==> src/rtl/mcpu_pkg.sv <==
// Shared definitions for the multi-cycle MIPS control unit: state and opcode
// encodings, datapath select encodings and the per-state control decode.
package mcpu_pkg;

  typedef enum logic [3:0] {
    ST_IDLE      = 4'd0,
    ST_FETCH     = 4'd1,
    ST_DECODE    = 4'd2,
    ST_MEM_ADDR  = 4'd3,
    ST_MEM_READ  = 4'd4,
    ST_MEM_WB    = 4'd5,
    ST_MEM_WRITE = 4'd6,
    ST_EXECUTE   = 4'd7,
    ST_ALU_WB    = 4'd8,
    ST_BRANCH    = 4'd9,
    ST_JUMP      = 4'd10,
    ST_ADDI_EXEC = 4'd11,
    ST_ADDI_WB   = 4'd12
  } state_t;

  localparam logic [5:0] OPC_RTYPE = 6'h00;
  localparam logic [5:0] OPC_LW    = 6'h23;
  localparam logic [5:0] OPC_SW    = 6'h2B;
  localparam logic [5:0] OPC_BEQ   = 6'h04;
  localparam logic [5:0] OPC_J     = 6'h02;
  localparam logic [5:0] OPC_ADDI  = 6'h08;

  localparam logic [1:0] SRCB_B        = 2'b00;
  localparam logic [1:0] SRCB_FOUR     = 2'b01;
  localparam logic [1:0] SRCB_IMM      = 2'b10;
  localparam logic [1:0] SRCB_IMM_SHL2 = 2'b11;

  localparam logic [1:0] ALUOP_ADD   = 2'b00;
  localparam logic [1:0] ALUOP_SUB   = 2'b01;
  localparam logic [1:0] ALUOP_FUNCT = 2'b10;

  localparam logic [1:0] PCSRC_ALU    = 2'b00;
  localparam logic [1:0] PCSRC_ALUOUT = 2'b01;
  localparam logic [1:0] PCSRC_JUMP   = 2'b10;

  // fetch marks the state whose pc_write/ir_write are qualified by mem_ready
  typedef struct packed {
    logic       fetch;
    logic       pc_write;
    logic       pc_write_cond;
    logic       i_or_d;
    logic       mem_read;
    logic       mem_write;
    logic       mem_to_reg;
    logic       reg_dst;
    logic       reg_write;
    logic       alu_src_a;
    logic [1:0] alu_src_b;
    logic [1:0] alu_op;
    logic [1:0] pc_source;
  } ctrl_t;

  function automatic ctrl_t decode_state(input state_t st);
    ctrl_t c;
    c = '0;
    case (st)
      ST_FETCH: begin
        c.fetch     = 1'b1;
        c.mem_read  = 1'b1;
        c.alu_src_b = SRCB_FOUR;
        c.alu_op    = ALUOP_ADD;
        c.pc_source = PCSRC_ALU;
      end
      ST_DECODE: begin
        c.alu_src_b = SRCB_IMM_SHL2;
        c.alu_op    = ALUOP_ADD;
      end
      ST_MEM_ADDR, ST_ADDI_EXEC: begin
        c.alu_src_a = 1'b1;
        c.alu_src_b = SRCB_IMM;
        c.alu_op    = ALUOP_ADD;
      end
      ST_MEM_READ: begin
        c.mem_read = 1'b1;
        c.i_or_d   = 1'b1;
      end
      ST_MEM_WB: begin
        c.reg_write  = 1'b1;
        c.mem_to_reg = 1'b1;
      end
      ST_MEM_WRITE: begin
        c.mem_write = 1'b1;
        c.i_or_d    = 1'b1;
      end
      ST_EXECUTE: begin
        c.alu_src_a = 1'b1;
        c.alu_src_b = SRCB_B;
        c.alu_op    = ALUOP_FUNCT;
      end
      ST_ALU_WB: begin
        c.reg_write = 1'b1;
        c.reg_dst   = 1'b1;
      end
      ST_BRANCH: begin
        c.alu_src_a     = 1'b1;
        c.alu_src_b     = SRCB_B;
        c.alu_op        = ALUOP_SUB;
        c.pc_write_cond = 1'b1;
        c.pc_source     = PCSRC_ALUOUT;
      end
      ST_JUMP: begin
        c.pc_write  = 1'b1;
        c.pc_source = PCSRC_JUMP;
      end
      ST_ADDI_WB: begin
        c.reg_write = 1'b1;
      end
      default: c = '0;
    endcase
    return c;
  endfunction

endpackage

==> src/rtl/mcpu_perf_counter.sv <==
// Cycle and retired-instruction counters for the multi-cycle MIPS control unit.
// Only instantiated when MCPU_PERF_COUNTERS_EN is defined.
module mcpu_perf_counter (
  input  logic        clk,
  input  logic        reset,
  input  logic        fetch_done,
  output logic [31:0] cycle_count,
  output logic [31:0] instr_count
);

  // Free-running counters; natural 32-bit overflow provides the wrap to zero
  always_ff @(posedge clk) begin
    if (reset) begin
      cycle_count <= 32'd0;
      instr_count <= 32'd0;
    end else begin
      cycle_count <= cycle_count + 32'd1;
      if (fetch_done) begin
        instr_count <= instr_count + 32'd1;
      end else begin
        instr_count <= instr_count;
      end
    end
  end

endmodule

==> src/rtl/multicycle_control_fsm.sv <==
// Main control FSM for the multi-cycle MIPS CPU.
// Optional perf counters are enabled with the MCPU_PERF_COUNTERS_EN macro.
module multicycle_control_fsm
  import mcpu_pkg::*;
(
  input  logic        clk,
  input  logic        reset,
  input  logic [5:0]  opcode,
  input  logic        mem_ready,
  output logic        pc_write,
  output logic        pc_write_cond,
  output logic        i_or_d,
  output logic        mem_read,
  output logic        mem_write,
  output logic        ir_write,
  output logic        mem_to_reg,
  output logic        reg_dst,
  output logic        reg_write,
  output logic        alu_src_a,
  output logic [1:0]  alu_src_b,
  output logic [1:0]  alu_op,
  output logic [1:0]  pc_source,
  output logic        illegal_op,
`ifdef MCPU_PERF_COUNTERS_EN
  output logic [31:0] cycle_count,
  output logic [31:0] instr_count,
`endif
  output logic [3:0]  state
);

  state_t state_r;
  state_t next_s;
  ctrl_t  ctrl_r;
  logic   legal_s;

  // Opcodes the datapath can execute
  always_comb begin
    case (opcode)
      OPC_RTYPE, OPC_LW, OPC_SW, OPC_BEQ, OPC_J, OPC_ADDI: legal_s = 1'b1;
      default:                                             legal_s = 1'b0;
    endcase
  end

  // Next-state selection
  always_comb begin
    next_s = ST_FETCH;
    case (state_r)
      ST_IDLE:  next_s = ST_FETCH;
      ST_FETCH: next_s = mem_ready ? ST_DECODE : ST_FETCH;
      ST_DECODE: begin
        case (opcode)
          OPC_LW, OPC_SW: next_s = ST_MEM_ADDR;
          OPC_RTYPE:      next_s = ST_EXECUTE;
          OPC_BEQ:        next_s = ST_BRANCH;
          OPC_J:          next_s = ST_JUMP;
          OPC_ADDI:       next_s = ST_ADDI_EXEC;
          default:        next_s = ST_FETCH;
        endcase
      end
      ST_MEM_ADDR: begin
        case (opcode)
          OPC_LW:  next_s = ST_MEM_READ;
          OPC_SW:  next_s = ST_MEM_WRITE;
          default: next_s = ST_FETCH;
        endcase
      end
      ST_MEM_READ:  next_s = mem_ready ? ST_MEM_WB : ST_MEM_READ;
      ST_MEM_WB:    next_s = ST_FETCH;
      ST_MEM_WRITE: next_s = mem_ready ? ST_FETCH : ST_MEM_WRITE;
      ST_EXECUTE:   next_s = ST_ALU_WB;
      ST_ALU_WB:    next_s = ST_FETCH;
      ST_BRANCH:    next_s = ST_FETCH;
      ST_JUMP:      next_s = ST_FETCH;
      ST_ADDI_EXEC: next_s = ST_ADDI_WB;
      ST_ADDI_WB:   next_s = ST_FETCH;
      default:      next_s = ST_FETCH;
    endcase
  end

  // State register; control word is decoded from next state so it lines up with state_r
  always_ff @(posedge clk) begin
    if (reset) begin
      state_r <= ST_IDLE;
      ctrl_r  <= '0;
    end else begin
      state_r <= next_s;
      ctrl_r  <= decode_state(next_s);
    end
  end

  // FETCH pc/ir loads complete with the memory; illegal_op is the DECODE-cycle opcode check
  assign pc_write      = ctrl_r.pc_write | (ctrl_r.fetch & mem_ready);
  assign ir_write      = ctrl_r.fetch & mem_ready;
  assign illegal_op    = (state_r == ST_DECODE) & ~legal_s;
  assign pc_write_cond = ctrl_r.pc_write_cond;
  assign i_or_d        = ctrl_r.i_or_d;
  assign mem_read      = ctrl_r.mem_read;
  assign mem_write     = ctrl_r.mem_write;
  assign mem_to_reg    = ctrl_r.mem_to_reg;
  assign reg_dst       = ctrl_r.reg_dst;
  assign reg_write     = ctrl_r.reg_write;
  assign alu_src_a     = ctrl_r.alu_src_a;
  assign alu_src_b     = ctrl_r.alu_src_b;
  assign alu_op        = ctrl_r.alu_op;
  assign pc_source     = ctrl_r.pc_source;
  assign state         = state_r;

`ifdef MCPU_PERF_COUNTERS_EN
  mcpu_perf_counter u_perf (
    .clk         (clk),
    .reset       (reset),
    .fetch_done  ((state_r == ST_FETCH) & mem_ready),
    .cycle_count (cycle_count),
    .instr_count (instr_count)
  );
`endif

endmodule

==> config.mk <==
export PLATFORM = asap7
export DESIGN_NAME = multicycle_control_fsm
export DESIGN_NICKNAME = d
export VERILOG_FILES = /design/src/rtl/mcpu_pkg.sv /design/src/rtl/mcpu_perf_counter.sv /design/src/rtl/multicycle_control_fsm.sv
export SDC_FILE = /design/constraint.sdc
export NUM_CORES = 1
export LEC_CHECK = 0
export BUFFER_PORTS_ARGS = -buffer_cell BUFx3_ASAP7_75t_R
export CORE_ASPECT_RATIO = 1.5
export CORE_MARGIN = 2
export CORE_UTILIZATION = 49
export CORNER = WC
export CTS_BUF_LIST = BUFx16f_ASAP7_75t_R
export DETAILED_ROUTE_END_ITERATION = 7
export PLACE_DENSITY = 0.75
export REMOVE_ABC_BUFFERS = 1
export SLEW_MARGIN = 10
export SYNTH_ARGS = -nofsm -noshare
export SYNTH_HDL_FRONTEND = slang
export SYNTH_HIERARCHICAL = 1
export SYNTH_MINIMUM_KEEP_SIZE = 0
export SYNTH_SLANG_ARGS = --single-unit
==> constraint.sdc <==
# times in ps, capacitances in fF
create_clock -name clk -period 630 [get_ports clk]
set_clock_uncertainty 5 [all_clocks]
set_input_delay 126 -clock clk [delete_from_list [all_inputs] [get_ports clk]]
set_output_delay 126 -clock clk [all_outputs]
set_load 2 [all_outputs]
==> run summary, run 1 <==
status - completed
Final Cell Area - 19.6 um2
Final Worst Setup Slack - 112 ps
Arrival @ worst endpoint - 387 ps
Worst-Skew Late Latency - 50 ps
most used flip-flop cell after synthesis - DFFHQNx1
H-tree depth - 1
wl on M2 - 88 um
drc violations - 0
PortBufs - 29
CP max FO - 9
most frequent cells after synthesis - 23 x INVx1, 20 x DFFHQNx1, 10 x AND2x2, 9 x BUFx2
Post-DP Area - 18.6 um2
IO Count - 30
syn_area_per_cell - 0.125 um2
sequential area share after synthesis - 0.365
min-delay worst type - in -> reg
DRT Pass-1 Iters - 4
CP Data Required Time - 499 ps
Post-CTS Hold Buffers - 0
global-route usage over all layers - 0.0391
share of cells above drive strength 1 - 0.412
library cells used by synthesis - 30
post-cts resize count - 0
total wire length - 301 um
Pwr Density - 3970 mW/mm2
Max VDD drop - 1970 uV
Least-Margin Pin Slew - 135 ps
largest net degree at the start of global routing - 12
CTS Sinks - 20
Top Layer Used - M5
Crit Path Class - reg -> out
max reg flops - 4
final hold vios - 0
starting density of the core - 0.515
final critical-path share of the clock period - 0.822
ant diodes - 0
Max Slew Vio Count - 0
Area contributors post-synth - DFFHQNx1 37%, INVx1 6.3%, AND2x2 5.5%
vias per inst - 5.35
dpl hpwl - 261 um
Die Height - 11.0 um
DRT iter0 DRCs - 43
Final TNS setup - 0 ps
endpoints failing setup - 0
M4 wire len - 32 um
unrepaired setup endpoints after global routing - no
CP Capture Type - primary output
# Post-CTS Setup Buffers - 0
Yosys top cell area share - 0.365
Lkg Pwr - 0.279 uW
fmax - 1930 MHz
CTS buffer count - 3
die width - 8.66 um
Wirelength per Cell - 1.52 um
TritonCTS clock tree - done
most frequent cell after synthesis - INVx1
number of synthesized register bits - 20
Cells after Synth - 128
grt total ovfl - 0
P&R area growth vs syn - 22.9%
GPL Wtd Cong - 0.526
pre-CTS WS - 169 ps
Root Buffer Master - BUFx16f
routed wl M3 - 162 um
Rows - 25
Nets - 158
worst hold slack - 98.4 ps
clock slew at reported path FFs - 14 ps
number of max-cap violations - 0
ANT nets after route - 0
Final Critical Period - 518 ps
Max Buffers Root-to-Sink - 2
vias in the first global route - 1035
Rel. slew slack - 0.577
Vias - 1060
critical path startpoint category - flop
first-pass GRT wire length - 480 um
synth warn - 32
die area - 95.2 um2
ys async rst share - 0
CORE AREA - 31.0 um2
Yosys top cell by area - DFFHQNx1
post-synthesis cell area - 16.0 um2
## where the power goes
group | switching, uW | leakage, uW | internal (uW)
combinational | 4.98 | 0.205 | 4.36
sequential | 0.639 | 0.0522 | 31.0
clock | 10.7 | 0.0219 | 26.0
total | 16.3 | 0.279 | 61.4
## cell usage in the layout (no fill, tap or decap), drive strengths merged, types with 2 or more instances in the layout
cell | synthesis | layout
BUF | 13 | 32
INV | 26 | 27
DFFHQN | 20 | 20
AND2 | 10 | 10
AND3 | 8 | 8
NOR2 | 8 | 8
AND4 | 6 | 6
OR4 | 4 | 4
OA21 | 4 | 4
OA211 | 4 | 4
OR2 | 3 | 3
AND5 | 3 | 3
OR5 | 2 | 2
NOR3 | 2 | 2
NAND2 | 2 | 2
AO22 | 2 | 2
AOI211 | 2 | 2
AO31 | 2 | 2
## cell families after synthesis
group | after synthesis | share of synthesized area
buf+inv | 39 | 0.165
flops | 20 | 0.365
xor+xnor | 2 | 0.0201
simple gates | 49 | 0.296
compound gates | 18 | 0.153
## worst paths after layout
kind                                from          to  slack (ps)  cells past startpoint
worst min-delay path               reset    state[0]          98                      2
worst min register to register  state[1]     reg_dst         130                      2
worst max-delay path            state[2]  illegal_op         112                      5
worst max register to register  state[2]    mem_read         174                      5
## critical path, cell delays in order, from the launching register on
cell      delay, ps
DFFHQNx1        129
INVx5            23
OR4x1            77
OR4x1            62
INVx1            15
BUFx3            28
## metrics by stage
| stage | power, uW | cells | util |
|---|---|---|---|
| 2_1_floorplan | 38.2 | 115 | - |
| 3_3_place_gp | 41.9 | 194 | 0.600 |
| 3_5_place_dp | 42.0 | 194 | 0.600 |
| 4_1_cts | 78.2 | 198 | 0.633 |
| 5_1_grt | 79.8 | 198 | 0.633 |
| 6_report | 78.0 | 198 | 0.633 |
## routing by layer
layer	vias up	GRT usage
M2	528	0.0577
M3	56	0.0884
M1	460	-
M5	0	0.0263
M7	-	0
M6	0	0
M4	16	0.0168
## area by class of cell
| class | instances | area (um2) |
|---|---|---|
| clock buffer | 3 | 0.962 |
| clock inverter | 1 | 0.0583 |
| sequential | 20 | 5.83 |
| multi-input combinational | 69 | 7.49 |
| timing repair buffer | 29 | 2.54 |
| inverter | 26 | 1.28 |
| fill | 175 | 11.4 |
| tap | 50 | 1.46 |
No activity file was read; power rests on OpenSTA's default activity.
==> run 2, diff against run 1 <==
Settings changed: CORE_UTILIZATION 49 to 48, PLACE_DENSITY 0.75 to 0.76.
Clock period 630 ps to 472 ps, I/O delays scaled along.
==> run 2 against run 1 <==
Die area increased by 1.2%. Clock power increased by 34%. Highest routed layer unchanged. Sequential share of layout area shrank 0.38 points. Critical path type unchanged. Sequential power increased by 33%. Register-to-register slack got worse by 140 ps. Combinational power rose by 37%. Non-clock buffer count increased by 4. Routed wire length rose by 2.7%. Largest cell class unchanged. Flip-flop and latch count did not move. Worst setup slack worse by 100 ps. First-iteration DRC count decreased by 72%.
==> run summary, run 2 (synthesized netlist as in run 1, its figures left out) <==
status - completed
CP Capture Type - primary output
drc violations - 0
routed wl M3 - 172 um
share of cells above drive strength 1 - 0.434
dpl hpwl - 267 um
DRT Pass-1 Iters - 2
worst-case reg-to-reg path depth - 5
Max Slew Vio Count - 0
starting density of the core - 0.509
clock slew at reported path FFs - 14 ps
GPL Wtd Cong - 0.522
Arrival @ worst endpoint - 363 ps
largest net degree at the start of global routing - 12
max reg flops - 4
ant diodes - 0
worst hold slack - 68.2 ps
most common cell after layout, fill and taps aside - BUFx3
Pwr Density - 5240 mW/mm2
FF-to-FF End - mem_read
FILL cells - 179
H-tree depth - 1
worst reg-to-reg setup slack - 37 ps
Crit Path Class - reg -> out
CP Data Required Time - 373 ps
Final TNS setup - 0 ps
IO Count - 30
M4 wire len - 30 um
Max Buffers Root-to-Sink - 2
fmax - 2160 MHz
Final Critical Period - 462 ps
Worst Hold End - state[0]
Post-CTS Hold Buffers - 0
RR Startpoint - state[3]
Final Cell Area - 19.9 um2
unrepaired setup endpoints after global routing - no
Lkg Pwr - 0.286 uW
P&R area growth vs syn - 24.8%
Post-DP Area - 18.8 um2
CORE AREA - 31.3 um2
final hold vios - 0
Rel. slew slack - 0.676
global-route usage over all layers - 0.0386
die area - 96.3 um2
wl on M2 - 89 um
Nets - 162
number of max-cap violations - 0
Wirelength per Cell - 1.53 um
PortBufs - 29
ANT nets after route - 0
Rows - 25
Util after Layout - 0.636
Least-Margin Pin Slew - 104 ps
vias per inst - 5.66
Top Layer Used - M5
Max VDD drop - 2730 uV
Hold Path Cell Cnt - 2
Die Height - 11.1 um
total wire length - 309 um
vias in the first global route - 1070
most frequent cells in the layout - 29 x BUFx3, 23 x INVx1, 19 x DFFHQNx1
CTS buffer count - 3
endpoints failing setup - 0
critical path startpoint category - flop
CTS Sinks - 20
Root Buffer Master - BUFx16f
Worst-Skew Late Latency - 50 ps
TritonCTS clock tree - done
grt total ovfl - 0
min-delay worst type - in -> reg
die width - 8.71 um
DRT iter0 DRCs - 12
final critical-path share of the clock period - 0.980
HP Start - reset
Vias - 1144
CP max FO - 5
first-pass GRT wire length - 479 um
run 2: how the worst max path moves through the flow:
stage,from,cells past startpoint,end,slack [ps]
floorplan,state[3],5,mem_read,38
global placement,state[2],5,mem_read,44
detailed placement,state[2],5,mem_read,36
CTS,state[3],5,illegal_op,2
global route,state[3],5,illegal_op,0.4
finish,state[3],5,illegal_op,10
run 2: layer usage:
layer | global-route usage | up-vias
M1 | - | 468
M2 | 0.0534 | 590
M3 | 0.0910 | 71
M4 | 0.0205 | 15
M5 | 0.0210 | 0
M6 | 0 | 0
M7 | 0 | -
run 2: layout make-up:
type                            count  area, um2  share of cell area
Sequential cell                    20       5.85               0.293
Multi-Input combinational cell     69       7.49               0.376
Inverter                           26       1.28              0.0644
Timing Repair Buffer               33       2.83               0.142
Tap cell                           50       1.46              0.0732
Clock inverter                      1     0.0583             0.00293
Clock buffer                        3      0.962              0.0483
run 2: timing repair:
| item | 4_1_cts | 5_1_grt |
|---|---|---|
| resized for setup | 1 | 0 |
| pin swaps | 0 | 2 |
| cloned | 0 | 0 |
| setup buffers | 0 | 1 |
| setup endpoints to repair | 1 | 1 |
run 2: critical path, cell delays in order (launching register included):
cell and delay (ps):
DFFHQNx1 115, INVx6 20, OR4x1 76, OR4x1 58, INVx1 15, BUFx3 28
run 2: through the flow:
stage | std cells | setup WS (ps) | power, uW
6_report | 202 | 9.57 | 104
5_1_grt | 202 | 0.421 | 107
4_1_cts | 201 | 2.09 | 105
3_5_place_dp | 197 | 36.4 | 56.2
3_3_place_gp | 197 | 44.4 | 56.0
2_1_floorplan | 115 | 38.1 | 50.9
run 2: power by group:
part           switching, uW  internal [uW]  total, uW
logic                   6.95           5.97       13.1
registers              0.671           41.4       42.1
clock network           14.4           34.8       49.2
total                   22.0           82.1        104
==> run 3, diff against run 2 <==
Settings changed: ABC_AREA from default to 1, CORE_UTILIZATION 48 to 49, PLACE_DENSITY 0.76 to 0.77.
==> run 3 against run 2 <==
Maximum frequency up 5.0%. Via count fell by 2.9%. Cell area up 11%. Largest cell class unchanged. Clock power up 2%. Critical path depth is 1 lower. Final cell count is 12% higher. Core utilization grew 2.1 points. Area after synthesis up 11%. Clock-buffer cell count unchanged. Synthesized cell count is 16% higher. Hold slack worse by 1.1 ps. Global-route usage increased by 0.16 points.
==> run summary, run 3 <==
ant diodes - 0
drc violations - 0
PortBufs - 29
Arrival @ worst endpoint - 341 ps
Wirelength per Cell - 1.39 um
share of cells above drive strength 1 - 0.402
Yosys top cell area share - 0.331
# Post-CTS Setup Buffers - 0
Critical-path top delay cell - DFFHQNx1
ANT nets after route - 0
DRT Pass-1 Iters - 2
multi-input logic area - 9.54 um2
Max Buffers Root-to-Sink - 2
FF/Latch Area - 5.83 um2
Worst-Skew Late Latency - 49 ps
first-pass GRT wire length - 515 um
number of max-cap violations - 0
DRT iter0 DRCs - 5
die width - 8.90 um
Die Height - 11.3 um
IO Count - 30
starting density of the core - 0.523
TritonCTS clock tree - done
Yosys top cell by area - DFFHQNx1
syn_area_per_cell - 0.119 um2
CP Capture Type - primary output
most frequent cell after synthesis - INVx1
global-route usage over all layers - 0.0401
die area - 101 um2
status - completed
H-tree depth - 1
endpoints failing setup - 0
max reg flops - 4
fmax - 2270 MHz
Final TNS setup - 0 ps
P&R area growth vs syn - 25.5%
GPL Wtd Cong - 0.538
wl on M2 - 96 um
Cells after Synth - 148
Pwr Total - 111 uW
Max Slew Vio Count - 0
routed wl M3 - 174 um
min-delay worst type - in -> reg
vias per inst - 4.92
worst reg-to-reg setup slack - 36 ps
clock slew at reported path FFs - 14 ps
dpl hpwl - 289 um
Root Buffer Master - BUFx16f
library cells used by synthesis - 24
number of synthesized register bits - 20
unrepaired setup endpoints after global routing - no
FILL cells - 193
most frequent cells in the layout - 29 x BUFx3, 22 x INVx1, 20 x NOR2x1, 20 x DFFHQNx1, 11 x OAI21x1
CP Data Required Time - 373 ps
final critical-path share of the clock period - 0.933
maximum single-stage delay on the critical path - 115 ps
Vias - 1111
most used flip-flop cell after synthesis - DFFHQNx1
Area contributors post-synth - DFFHQNx1 33%, NOR2x1 9.9%, NAND2x2 7.4%
Rows - 26
vias in the first global route - 1145
Rel. slew slack - 0.623
M4 wire len - 25 um
post-synthesis cell area - 17.6 um2
worst-path cell chain - NAND2x2 > NOR2x2 > AND3x1 > BUFx3
post-cts resize count - 0
sequential area share after synthesis - 0.331
CORE AREA - 33.7 um2
ys async rst share - 0
most frequent cells after synthesis - 22 x INVx1, 20 x DFFHQNx1, 20 x NOR2x1, 11 x OAI21x1, 10 x NAND2x1
Crit Path Class - reg -> out
Post-CTS Hold Buffers - 0
Final Critical Period - 440 ps
Pwr Density - 5030 mW/mm2
Max VDD drop - 2970 uV
grt total ovfl - 0
critical path startpoint category - flop
most common cell after layout, fill and taps aside - BUFx3
total wire length - 315 um
CTS buffer count - 3
CTS Sinks - 20
Lkg Pwr - 0.309 uW
Nets - 184
CP max FO - 6
final hold vios - 0
synth warn - 32
Least-Margin Pin Slew - 121 ps
largest net degree at the start of global routing - 13
==> run 3: cell types whose count changed after synthesis, sizes merged, moves of 6 or more <==
cell   change
AND4       -6
BUF        -6
INV        +6
NAND2     +17
NOR2      +17
OAI21     +11
==> run 3: area by class of cell <==
cell class | count | area share
well taps | 52 | 0.0685
repair buffers | 29 | 0.115
clock inverters | 1 | 0.00329
clock buffers | 3 | 0.0434
multi-input cells | 89 | 0.431
flip-flops and latches | 20 | 0.263
inverters | 32 | 0.0764
==> run 3: metal layers <==
| metal | up-vias | share of wire | GRT usage |
|---|---|---|---|
| M1 | 492 | - | - |
| M2 | 561 | 0.30 | 0.0655 |
| M3 | 44 | 0.55 | 0.0939 |
| M4 | 14 | 0.079 | 0.0143 |
| M5 | 0 | 0.057 | 0.0189 |
| M6 | 0 | 0 | 0 |
| M7 | - | 0 | 0 |
==> run 3: critical path, delay by kind of cell, from the launching register on <==
| kind | cells | cell delay, ps |
|---|---|---|
| flops | 1 | 115 |
| buf+inv | 1 | 30 |
| simple gates | 3 | 145 |
==> run 3: power by group <==
part	internal [uW]	total, uW	leakage [uW]	switching [uW]
Combinational	7.27	18.3	0.235	10.8
Clock	35.1	50.1	0.0223	15.0
Sequential	41.7	43.0	0.0522	1.20
Total	84.0	111	0.309	27.0
==> run 3: kinds of logic after synthesis <==
family	count (synthesis)	synth area share
simple gates	69	0.414
buf+inv	39	0.129
flops	20	0.331
compound gates	20	0.126
==> run 3: metrics by stage <==
stage	std cells	instance area [um2]	hold slack, ps	utilization	setup slack (ps)
floorplan	141	17.1	84.7	-	53.1
finish	226	22.1	67.1	0.656	31.6
global route	226	22.1	66.7	0.656	19.6
global placement	222	21.1	121	0.626	35.9
CTS	226	22.1	65.7	0.656	29.3
detailed placement	222	21.1	120	0.626	30.8
==> run 3: final timing paths <==
path                 to     start  cells past startpoint
min reg2reg     reg_dst  state[3]                      3
max          illegal_op  state[2]                      4
min            state[3]     reset                      2
max reg2reg    mem_read  state[2]                      8
